<file path="src/rtl/hazard_pkg.sv">
// Shared types and defaults for the pipeline hazard controller.
package hazard_pkg;

  localparam int MEM_TIMEOUT_DEFAULT = 16;

  typedef enum logic [1:0] {
    RUN      = 2'd0,
    MEM_WAIT = 2'd1,
    ERROR    = 2'd2
  } hz_state_e;

  // Pipeline control action chosen each cycle, in priority order.
  typedef enum logic [2:0] {
    ACT_NORMAL  = 3'd0,
    ACT_RESET   = 3'd1,
    ACT_ERROR   = 3'd2,
    ACT_FREEZE  = 3'd3,
    ACT_BRANCH  = 3'd4,
    ACT_LOADUSE = 3'd5
  } hz_action_e;

endpackage

</file>
<file path="src/rtl/hazard_sat_counter.sv">
// Saturating up-counter with synchronous clear; holds at all-ones.
module hazard_sat_counter #(
  parameter int CNT_W = 32
) (
  input  logic             clk_i,
  input  logic             clr_i,
  input  logic             en_i,
  output logic [CNT_W-1:0] cnt_o
);

  logic [CNT_W-1:0] cnt_q;

  // NOTE: sequential state uses non-blocking assignments so every flop samples pre-edge values.
  always_ff @(posedge clk_i) begin
    if (clr_i) begin
      cnt_q <= '0;
    end else if (en_i && (cnt_q != '1)) begin
      cnt_q <= cnt_q + CNT_W'(1);
    end
  end

  assign cnt_o = cnt_q;

endmodule

</file>
<file path="src/rtl/hazard_controller.sv">
// Pipeline hazard controller: load-use stalls, branch flushes, memory freeze with timeout.
// Performance counters are built only when HAZARD_PERF_CNT_EN is defined.
module hazard_controller
  import hazard_pkg::*;
#(
  parameter int MEM_TIMEOUT = MEM_TIMEOUT_DEFAULT,
  parameter int CNT_W       = 32
) (
  input  logic             CLK,
  input  logic             RST,
  input  logic [4:0]       Rs1_ID,
  input  logic [4:0]       Rs2_ID,
  input  logic [4:0]       Rd_EX,
  input  logic             MemRead_EX,
  input  logic             Branch_taken_EX,
  input  logic             MemReq_MEM,
  input  logic             MemReady,
  output logic             PCWrite,
  output logic             IF_ID_Write,
  output logic             ID_EX_Write,
  output logic             EX_MEM_Write,
  output logic             IF_ID_Flush,
  output logic             ID_EX_Flush,
  output logic             MEM_WB_Bubble,
  output logic             MemError,
  output logic [CNT_W-1:0] StallCycles,
  output logic [CNT_W-1:0] FlushCount
);

  localparam int WAIT_W = $clog2(MEM_TIMEOUT);

  hz_state_e   state_q, state_d;
  logic [WAIT_W-1:0] wait_q, wait_d;
  logic        lu_q, lu_d;
  hz_action_e  act;
  logic        memstall, loaduse, freeze, timeout;

  assign memstall = MemReq_MEM && !MemReady;
  assign loaduse  = MemRead_EX && (Rd_EX != 5'd0) &&
                    ((Rd_EX == Rs1_ID) || (Rd_EX == Rs2_ID));

  // Once waiting, the access stays outstanding until MemReady.
  assign freeze  = (state_q == MEM_WAIT) ? !MemReady : memstall;
  // The entry cycle in RUN is the first frozen cycle, so the error fires on
  // the MEM_TIMEOUT-th consecutive frozen cycle (wait count reaching MEM_TIMEOUT-1).
  assign timeout = (state_q == MEM_WAIT) && !MemReady &&
                   (wait_q == WAIT_W'(MEM_TIMEOUT - 2));

  always_ff @(posedge CLK) begin
    if (RST) begin
      state_q <= RUN;
      wait_q  <= '0;
      lu_q    <= 1'b0;
    end else begin
      state_q <= state_d;
      wait_q  <= wait_d;
      lu_q    <= lu_d;
    end
  end

  // NOTE: every combinational output gets a default first so no latch is inferred.
  always_comb begin
    state_d = state_q;
    wait_d  = wait_q;
    unique case (state_q)
      RUN: begin
        if (memstall) begin
          state_d = MEM_WAIT;
          wait_d  = '0;
        end
      end
      MEM_WAIT: begin
        if (MemReady) begin
          state_d = RUN;
        end else if (timeout) begin
          state_d = ERROR;
        end else begin
          wait_d = wait_q + WAIT_W'(1);
        end
      end
      ERROR:   state_d = ERROR;
      default: state_d = RUN;
    endcase
  end

  always_comb begin
    if (RST)                        act = ACT_RESET;
    else if (state_q == ERROR)      act = ACT_ERROR;
    else if (freeze)                act = ACT_FREEZE;
    else if (Branch_taken_EX)       act = ACT_BRANCH;
    else if (loaduse && !lu_q)      act = ACT_LOADUSE;
    else                            act = ACT_NORMAL;

    PCWrite       = 1'b1;
    IF_ID_Write   = 1'b1;
    ID_EX_Write   = 1'b1;
    EX_MEM_Write  = 1'b1;
    IF_ID_Flush   = 1'b0;
    ID_EX_Flush   = 1'b0;
    MEM_WB_Bubble = 1'b0;
    MemError      = 1'b0;

    case (act)
      ACT_RESET, ACT_ERROR: begin
        PCWrite       = 1'b0;
        IF_ID_Write   = 1'b0;
        ID_EX_Write   = 1'b0;
        EX_MEM_Write  = 1'b0;
        IF_ID_Flush   = 1'b1;
        ID_EX_Flush   = 1'b1;
        MEM_WB_Bubble = 1'b1;
        MemError      = (act == ACT_ERROR);
      end
      ACT_FREEZE: begin
        PCWrite       = 1'b0;
        IF_ID_Write   = 1'b0;
        ID_EX_Write   = 1'b0;
        EX_MEM_Write  = 1'b0;
        MEM_WB_Bubble = 1'b1;
      end
      ACT_BRANCH: begin
        IF_ID_Flush = 1'b1;
        ID_EX_Flush = 1'b1;
      end
      ACT_LOADUSE: begin
        PCWrite     = 1'b0;
        IF_ID_Write = 1'b0;
        ID_EX_Flush = 1'b1;
      end
      default: ;
    endcase
  end

  // After a load-use bubble EX holds that bubble, so the repeated match is stale.
  assign lu_d = (act == ACT_LOADUSE);

`ifdef HAZARD_PERF_CNT_EN
  logic stall_evt, flush_evt;

  assign stall_evt = !PCWrite && !RST;
  assign flush_evt = (act == ACT_BRANCH);

  hazard_sat_counter #(.CNT_W(CNT_W)) u_stall_cnt (
    .clk_i (CLK),
    .clr_i (RST),
    .en_i  (stall_evt),
    .cnt_o (StallCycles)
  );

  hazard_sat_counter #(.CNT_W(CNT_W)) u_flush_cnt (
    .clk_i (CLK),
    .clr_i (RST),
    .en_i  (flush_evt),
    .cnt_o (FlushCount)
  );
`else
  assign StallCycles = '0;
  assign FlushCount  = '0;
`endif

endmodule

</file>
<file path="config.mk">
export PLATFORM = asap7
export DESIGN_NAME = hazard_controller
export DESIGN_NICKNAME = d
export VERILOG_FILES = /design/src/rtl/hazard_pkg.sv /design/src/rtl/hazard_sat_counter.sv /design/src/rtl/hazard_controller.sv
export SDC_FILE = /design/constraint.sdc
export NUM_CORES = 1
export LEC_CHECK = 0
export BUFFER_PORTS_ARGS = -buffer_cell BUFx4_ASAP7_75t_R
export CORE_MARGIN = 1
export CORE_UTILIZATION = 36
export CORNER = TC
export DETAILED_ROUTE_END_ITERATION = 12
export GPL_TIMING_DRIVEN = 0
export PLACE_DENSITY = 0.87
export SLEW_MARGIN = 25
export SYNTH_ARGS = -nofsm -noshare
export SYNTH_HDL_FRONTEND = slang
export SYNTH_SLANG_ARGS = --single-unit
</file>
<file path="constraint.sdc">
# times in ps, capacitances in fF
create_clock -name CLK -period 179 [get_ports CLK]
set_input_delay 17.9 -clock CLK [delete_from_list [all_inputs] [get_ports CLK]]
set_output_delay 17.9 -clock CLK [all_outputs]
set_load 5 [all_outputs]
</file>
==> metrics.yaml, run 1 <==
floorplanning:
  initial_core_util_pct: 37.9
  dieArea_sq_um: 66.8
  coreArea_sq_um: 36.2
  die_x_um: 8.17
  num_rows: 22
  chipHeight_um: 8.17
  ios: 93
yosys:
  yosysWarnings: 1
  synth_comb_area_leader: "buffers and inverters"
  yosysTopAreaCellShare_pct: 35.1
  synth_common_cells: "BUFx2, INVx1, XOR2x2, DFFHQNx1"
  synthCells: 136
  synthXorXnorAreaFrac_pct: 11.8
  synth_cell_types: 27
  syn_area_sq_um: 13.7
  ys.flop_type: "DFFHQNx1"
  yosys-top-cells-area: "BUFx2, DFFHQNx1, XOR2x2, AO31x2, OR5x1"
  async_flop_share_pct: 0
  synth_top_cell_by_area: "BUFx2"
  ys_ff_latch: 7
  yosys.area_share.simple_pct: 17.3
  synth_compound_area_share_pct: 14.9
  syn_area_per_cell_sq_um: 0.101
  ys_seq_area_share_pct: 14.9
  synthAdderAreaFrac_pct: 0
  synth_most_common_cell: "BUFx2"
timing:
  hold_viol: 0
  clock_skew_ps: 3.66
  rsz0062_at_grt: "true"
  timing.final.ws_setup_ps: -76.3
  finalSetupViolCount: 15
  worst-slew-pin-transition_ps: 54.3
  period_share_pct: 143
  slew_violations: 0
  slew_headroom_pct: 83.0
  fmax_mhz: 3920
  min_period_ps: 255
pwr:
  max-vdd-ir-drop_v: 0.00300
  power_leakage_nw: 24.0
  p_per_area_nw_per_um2: 10300
routing:
  drt_iter0_drc: 4
  routed_wl_um: 343
  vias: 1258
  firstDrtPassIters: 2
  routed_via_density: 4.34
  drtAntennaViolNets: 0
  drc: 0
  wl_per_cell_um: 1.18
outcome:
  status: "complete, but fails checks"
  violations: "negative setup slack"
global_route:
  grt_pass1_wl_um: 524
  gr-total-overflow: 0
  grt_pass1_vias: 1248
  track_usage_pct: 6.21
  grt_start_max_net_pins: 6
hold_path:
  whs_path_depth: 3
  hp-class: "in2reg"
cells_and_area:
  drive_gt1_share_pct: 57.3
  fin_nets: 268
  fillers: 200
  diodes: 0
  stdcell_area_sq_um: 23.0
  layoutNonFillerInstCount: 290
  area_delta_synth_final_pct: 67.4
job:
  cap_violations: 0
clock_tree:
  clk_latency_ps: 39
  cts_htree_levels: 1
  clk_pin_slew_ps: 18
  numCtsBuffers: 3
  cts_buffer_depth: 2
  clock_sinks: 7
  cts-root-buf: "BUFx2"
  cts_tree: "built"
place:
  dp_hpwl_um: 283
  portBuffers: 28
  place_area_sq_um: 20.7
  gp_congestion: 0.485
  dp.cells: 271
worst_setup_path:
  path_class: "reg2out"
  arrival_ps: 237
  crit_path_end_kind: "output port"
  start_kind: "register"
  worstRegToRegCells: 8
  cp_max_fo: 3
  worst_ep_required_time_ps: 161
## layout make-up
| class | count | area, sq um | area share [%] |
|---|---|---|---|
| Multi-Input combinational cell | 49 | 6.18 | 26.9 |
| Timing Repair Buffer | 45 | 4.90 | 21.3 |
| Buffer | 66 | 4.90 | 21.3 |
| Tie cell | 64 | 2.80 | 12.2 |
| Sequential cell | 7 | 2.04 | 8.89 |
| Tap cell | 44 | 1.28 | 5.59 |
| Inverter | 11 | 0.569 | 2.48 |
| Clock buffer | 4 | 0.292 | 1.27 |
## cells in the final DEF (no fill, tap or decap), types with 2 or more instances in the layout
| cell | instances |
|---|---|
| DFFHQNx1 | 7 |
| OR3x1 | 2 |
| BUFx6f | 12 |
| AO21x2 | 2 |
| BUFx4 | 21 |
| OR4x1 | 2 |
| NOR2x1 | 2 |
| AO21x1 | 3 |
| TIELOx1 | 64 |
| INVx1 | 8 |
| AO31x2 | 3 |
| OA211x2 | 3 |
| BUFx3 | 12 |
| AND3x1 | 4 |
| NAND2x1 | 4 |
| OR5x1 | 4 |
| XOR2x2 | 9 |
| OA21x2 | 2 |
| BUFx2 | 69 |
## per-stage QoR
stage | total power, mW | setup slack (ps) | hold slack [ps] | setup TNS (ps) | util [%]
global route | 0.243 | -84.5 | 11.6 | -806 | 63.4
global placement | 0.179 | -54.9 | 40.1 | -370 | 57.1
finish | 0.236 | -76.3 | 12.6 | -724 | 63.4
CTS | 0.230 | -72.0 | 13.9 | -720 | 62.5
floorplan | 0.156 | -57.1 | 15.1 | -219 | -
detailed placement | 0.180 | -58.5 | 40.3 | -400 | 57.1
## power breakdown
part           switching [mW]  total [mW]  internal, mW
sequential            0.00139      0.0494        0.0480
combinational          0.0798       0.145        0.0654
clock                  0.0189      0.0414        0.0225
## logic make-up after synthesis
family / after synthesis
other: 1
flip-flops: 7
AO/OA/AOI/OAI: 15
buffers and inverters: 79
AND/OR/NAND/NOR: 24
XOR/XNOR: 10
## timing repair
item,4_1_cts,5_1_grt
hold buffers,1,0
endpoints found under the hold margin,1,0
setup buffers,13,6
resized for setup,21,6
cloned,0,0
endpoints found under the setup margin,15,15
pin swaps,5,5
## path summary, 6_finish.rpt
check	startpoint	to	slack [ps]
max	state_q[1]	ID_EX_Write	-76
min	RST	state_q[0]	13
max reg2reg	state_q[1]	lu_q	-56
min reg2reg	lu_q	lu_q	80
## flip-flops by register name (all words and copies together) (netlist names)
| signal | cells |
|---|---|
| state_q | 2 |
| lu_q | 1 |
| wait_q | 4 |
## layer usage
| layer | wire length [um] | global-route usage [%] | vias up |
|---|---|---|---|
| M7 | 0 | 0 | - |
| M6 | 0 | 0 | 0 |
| M5 | 49 | 5.07 | 0 |
| M4 | 53 | 4.77 | 56 |
| M3 | 147 | 12.1 | 121 |
| M2 | 91 | 9.06 | 547 |
| M1 | - | - | 534 |
## critical path, stage by stage, from the launching register on
cell      delay [ps]
DFFHQNx1          62
BUFx3             26
AO21x1            21
AO21x2            29
BUFx6f            20
INVx4              8
BUFx6f            15
BUFx6f            17
Note: power is estimated with default switching activity, not from simulation.
==> inputs of run 2 (changes only) <==
Settings changed: CORE_UTILIZATION 36 to 30, CTS_BUF_LIST set to BUFx8_ASAP7_75t_R, PLACE_DENSITY 0.87 to 0.76, SLEW_MARGIN 25 to 20.
==> run 2 against run 1 <==
  * The flow still finishes with violations (negative setup slack)
  * Global-route usage is 1.1 points lower
  * Power is 13% higher
  * Register-to-register slack better by 7 ps
  * Sequential power hardly changed
  * Die area is 15% higher
  * Clock power is 87% higher
  * Setup slack better by 1.9 ps
  * Cell count is 1.0% lower
  * Largest power group unchanged
==> metrics.yaml, run 2 (synthesis results as in run 1) <==
outcome:
  status: "complete, but fails checks"
  violations: "negative setup slack"
place:
  portBuffers: 28
  place_ws_ps: -58.9
  place_area_sq_um: 20.8
  dp_hpwl_um: 286
  gp_congestion: 0.489
timing:
  finalSetupViolCount: 15
  timing.final.ws_setup_ps: -74.3
  slew_headroom_pct: 83.5
  fmax_mhz: 3950
  worst-slew-pin-transition_ps: 52.9
  hold_viol: 0
  rsz0062_at_grt: "true"
  min_period_ps: 253
  slew_violations: 0
  period_share_pct: 142
  clock_skew_ps: 0.750
worst_setup_path:
  crit_buf_inv: 3
  crit_family: "compound AO/OA/AOI/OAI gates"
  crit_path_end_kind: "output port"
  arrival_ps: 235
  start_kind: "register"
  worstPathCellList: "BUFx3 > AO21x1 > AO21x2 > AOI21x1 > BUFx3 > BUFx6f"
  slowest_delay_ps: 59
  cpMostUsedCell: "BUFx3"
  worst_ep_required_time_ps: 161
  cp_max_fo: 3
  critPathSlowestCell: "DFFHQNx1"
  path_class: "reg2out"
cells_and_area:
  diodes: 0
  fin_nets: 261
  largest_reg_flops: 4
  mostFrequentLayoutCells: "BUFx2, TIELOx1, BUFx4, BUFx6f, INVx1"
  stdcell_area_sq_um: 22.6
  area_delta_synth_final_pct: 64.7
  drive_gt1_share_pct: 54.8
  fillers: 246
  largestRegisters: "wait_q (4), state_q (2), lu_q (1)"
  regMostFlops: "wait_q"
  final_common_cell: "BUFx2"
floorplanning:
  num_rows: 24
  die_x_um: 8.76
  ios: 93
  initial_core_util_pct: 31.6
  dieArea_sq_um: 76.8
  chipHeight_um: 8.76
  coreArea_sq_um: 43.4
clock_tree:
  clk_pin_slew_ps: 10
  clk_latency_ps: 42
  cts_tree: "built"
  cts_htree_levels: 1
  numCtsBuffers: 3
  cts_buffer_depth: 2
  cts-root-buf: "BUFx8"
  clock_sinks: 7
global_route:
  track_usage_pct: 5.07
  gr-total-overflow: 0
  grt_pass1_vias: 1196
  grt_pass1_wl_um: 491
  grt_start_max_net_pins: 6
pwr:
  max-vdd-ir-drop_v: 0.00266
  power_leakage_nw: 23.3
  p_per_area_nw_per_um2: 11800
job:
  cap_violations: 0
hold_path:
  hp-class: "in2reg"
routing:
  routed_wl_um: 325
  routed_via_density: 4.16
  drt_iter0_drc: 3
  drtAntennaViolNets: 0
  drc: 0
  firstDrtPassIters: 3
  vias: 1193
  wl_per_cell_um: 1.13
## run 2: changes by cell type in the layout (fill, tap and decap cells not counted), sizes merged
cell,delta
INV,+1
BUF,-8
## run 2: what timing repair did
item                                    4_1_cts  5_1_grt
gates resized for setup                      21        2
hold buffers                                  1        0
endpoints found under the setup margin       15       15
hold endpoints to repair                      1        0
setup buffers                                 8        3
pin swaps                                     3        1
## run 2: per-layer routing
layer	routed length, um	GRT usage [%]	vias up
M5	47	4.32	0
M1	-	-	519
M7	0	0	-
M6	0	0	0
M3	151	10.5	101
M4	45	3.75	63
M2	81	6.61	510
## run 2: tightest hold or removal path, delay by kind of cell
kind,cells,cell delay (ps)
simple gates,1,9
buf+inv,2,39
## run 2: power breakdown
group	switching, mW	total [mW]	leakage, nW	internal (mW)
Combinational	0.0781	0.139	21.0	0.0608
Clock	0.0202	0.0776	0.742	0.0575
Sequential	0.00123	0.0497	1.54	0.0485
## run 2: cell type report
class	count	area [sq um]	area share [%]
clock buffer	3	0.525	2.32
sequential	7	2.04	9.03
tie	64	2.80	12.4
timing repair buffer	38	4.21	18.6
multi-input combinational	49	6.12	27.1
inverter	11	0.554	2.45
clock inverter	1	0.0437	0.194
tap	48	1.40	6.19
buffer	66	4.90	21.7
## run 2: final timing paths
path | from | endpoint | slack (ps) | cells past startpoint
max | state_q[1] | PCWrite | -74 | 6
min | RST | state_q[0] | 13 | 3
max reg2reg | state_q[1] | wait_q[0] | -50 | 7
min reg2reg | lu_q | lu_q | 78 | 2
## run 2: per-stage QoR
step	power [mW]	instances	setup TNS (ps)	hold WS (ps)	util (%)
2_1_floorplan	0.156	199	-219	15.1	-
3_3_place_gp	0.180	275	-395	40.4	48.0
3_5_place_dp	0.180	275	-418	40.9	48.0
4_1_cts	0.266	287	-705	12.5	52.1
5_1_grt	0.275	287	-812	12.8	52.1
6_report	0.266	287	-730	12.6	52.1
==> inputs of run 3 (changes only) <==
Settings changed: CTS_CLUSTER_DIAMETER set to 30, PLACE_DENSITY 0.76 to 0.74, SETUP_SLACK_MARGIN set to 20.0.
Clock period 179 ps to 279 ps, I/O delays scaled along.
==> run 3 against run 2 <==
  * The run now ends clean
  * Flip-flop and latch count did not move
  * Cell count rose by 0.35%
  * Sequential power down 36%
  * Global-route usage is 0.18 points lower
  * Non-clock buffer count grew 1
  * Setup slack improved by 81 ps
  * Wire length fell by 4.9%
  * Cell area down 0.71%
  * Clock skew grew 0.058 ps
  * Combinational power shrank 36%
  * First-iteration DRC count is 100% higher
  * Via count grew 0.59%
==> metrics.yaml, run 3 (synthesis results as in run 1) <==
outcome:
  status: "finished, final reports clean"
floorplanning:
  initial_core_util_pct: 31.6
  num_rows: 24
  coreArea_sq_um: 43.4
  chipHeight_um: 8.76
  ios: 93
  dieArea_sq_um: 76.8
  die_x_um: 8.76
cells_and_area:
  stdcell_area_sq_um: 22.4
  area_delta_synth_final_pct: 63.5
  mostFrequentLayoutCells: "BUFx2, TIELOx1, BUFx4, BUFx3, INVx1"
  utilization_pct: 51.7
  drive_gt1_share_pct: 54.2
  layoutNonFillerInstCount: 288
  fillers: 267
  largest_reg_flops: 4
  regMostFlops: "wait_q"
  diodes: 0
  largestRegisters: "wait_q (4), state_q (2), lu_q (1)"
  multiInputGateArea_sq_um: 6.04
  ff_latch_area_sq_um: 2.04
  fin_nets: 262
place:
  place_area_sq_um: 20.7
  gp_congestion: 0.495
  dp_hpwl_um: 277
  place_ws_ps: 30.9
  portBuffers: 28
  dp.cells: 275
routing:
  routed_wl_um: 309
  vias: 1200
  wl_m3_um: 129
  routed_via_density: 4.17
  drt_iter0_drc: 6
  drtAntennaViolNets: 0
  dr_wl_m4_um: 51
  m2_length_um: 78
  firstDrtPassIters: 2
  drc: 0
  wl_per_cell_um: 1.07
  highest_layer: "M5"
worst_setup_path:
  path_class: "reg2out"
  cp_max_fo: 4
  crit_path_end_kind: "output port"
  worst_ep_required_time_ps: 251
  reg2reg_from: "state_q[0]"
  worstRegToRegCells: 5
  start_kind: "register"
  arrival_ps: 245
  critPathLaunch: "state_q[1]"
hold_path:
  hp-class: "in2reg"
  hp-start: "RST"
  whs_path_depth: 2
global_route:
  grt_pass1_wl_um: 474
  gr-total-overflow: 0
  grt_start_max_net_pins: 6
  grt_pass1_vias: 1162
  track_usage_pct: 4.90
timing:
  clock_skew_ps: 0.808
  timing.final.ws_setup_ps: 6.44
  hold_viol: 0
  min_period_ps: 273
  rsz0062_at_grt: "true"
  fmax_mhz: 3670
  slew_violations: 0
  finalSetupTns_ps: 0
  holdWs_ps: 6.56
  slew_headroom_pct: 83.5
  finalSetupViolCount: 0
  period_share_pct: 97.7
  worst-slew-pin-transition_ps: 52.8
clock_tree:
  cts_tree: "built"
  cts-root-buf: "BUFx8"
  cts_htree_levels: 1
  cts_buffer_depth: 2
  numCtsBuffers: 3
  clock_sinks: 7
  clk_latency_ps: 41
  clk_pin_slew_ps: 10
job:
  cap_violations: 0
pwr:
  p_per_area_nw_per_um2: 7590
  power_leakage_nw: 22.6
  power_uw: 170
  max-vdd-ir-drop_v: 0.00232
## run 3: cell types whose count changed in the layout (fill, tap and decap cells not counted), sizes merged
cell / previous run / this run
BUF: 107 / 108
## run 3: where the power goes
group | leakage (nW) | switching (mW) | total, mW | internal [mW]
Combinational | 20.3 | 0.0497 | 0.0888 | 0.0391
Sequential | 1.54 | 0.000869 | 0.0320 | 0.0311
Clock | 0.742 | 0.0127 | 0.0495 | 0.0369
Total | 22.6 | 0.0632 | 0.170 | 0.107
## run 3: area by class of cell
class | instances | area share [%]
Clock buffer | 3 | 2.34
Clock inverter | 1 | 0.195
Sequential cell | 7 | 9.10
Buffer | 68 | 22.9
Tap cell | 48 | 6.24
Inverter | 11 | 2.47
Tie cell | 64 | 12.5
Multi-Input combinational cell | 49 | 26.9
Timing Repair Buffer | 37 | 17.4
## run 3: timing repair
item,in CTS,in global routing
gates cloned,0,0
endpoints found under the hold margin,0,0
gates resized for setup,9,2
hold buffers,0,0
pin swaps,2,0
setup buffers,7,2
setup endpoints to repair,6,5
## run 3: final timing paths
| kind | end | slack, ps |
|---|---|---|
| hold / removal | state_q[0] | 7 |
| hold reg to reg | lu_q | 78 |
| setup reg to reg | wait_q[0] | 67 |
| setup / recovery | PCWrite | 6 |
## run 3: layer usage
layer | vias up | global-route usage, %
M1 | 522 | -
M2 | 504 | 6.61
M3 | 113 | 9.25
M4 | 61 | 4.02
M5 | 0 | 4.66
M6 | 0 | 0
M7 | - | 0
## run 3: worst max-delay path, cell delays in order, from the launching register on
cell and delay, ps:
DFFHQNx1 62, INVx3 14, AO21x1 27, AO21x1 27, BUFx6f 20, AOI21x1 14
BUFx3 20, BUFx6f 18
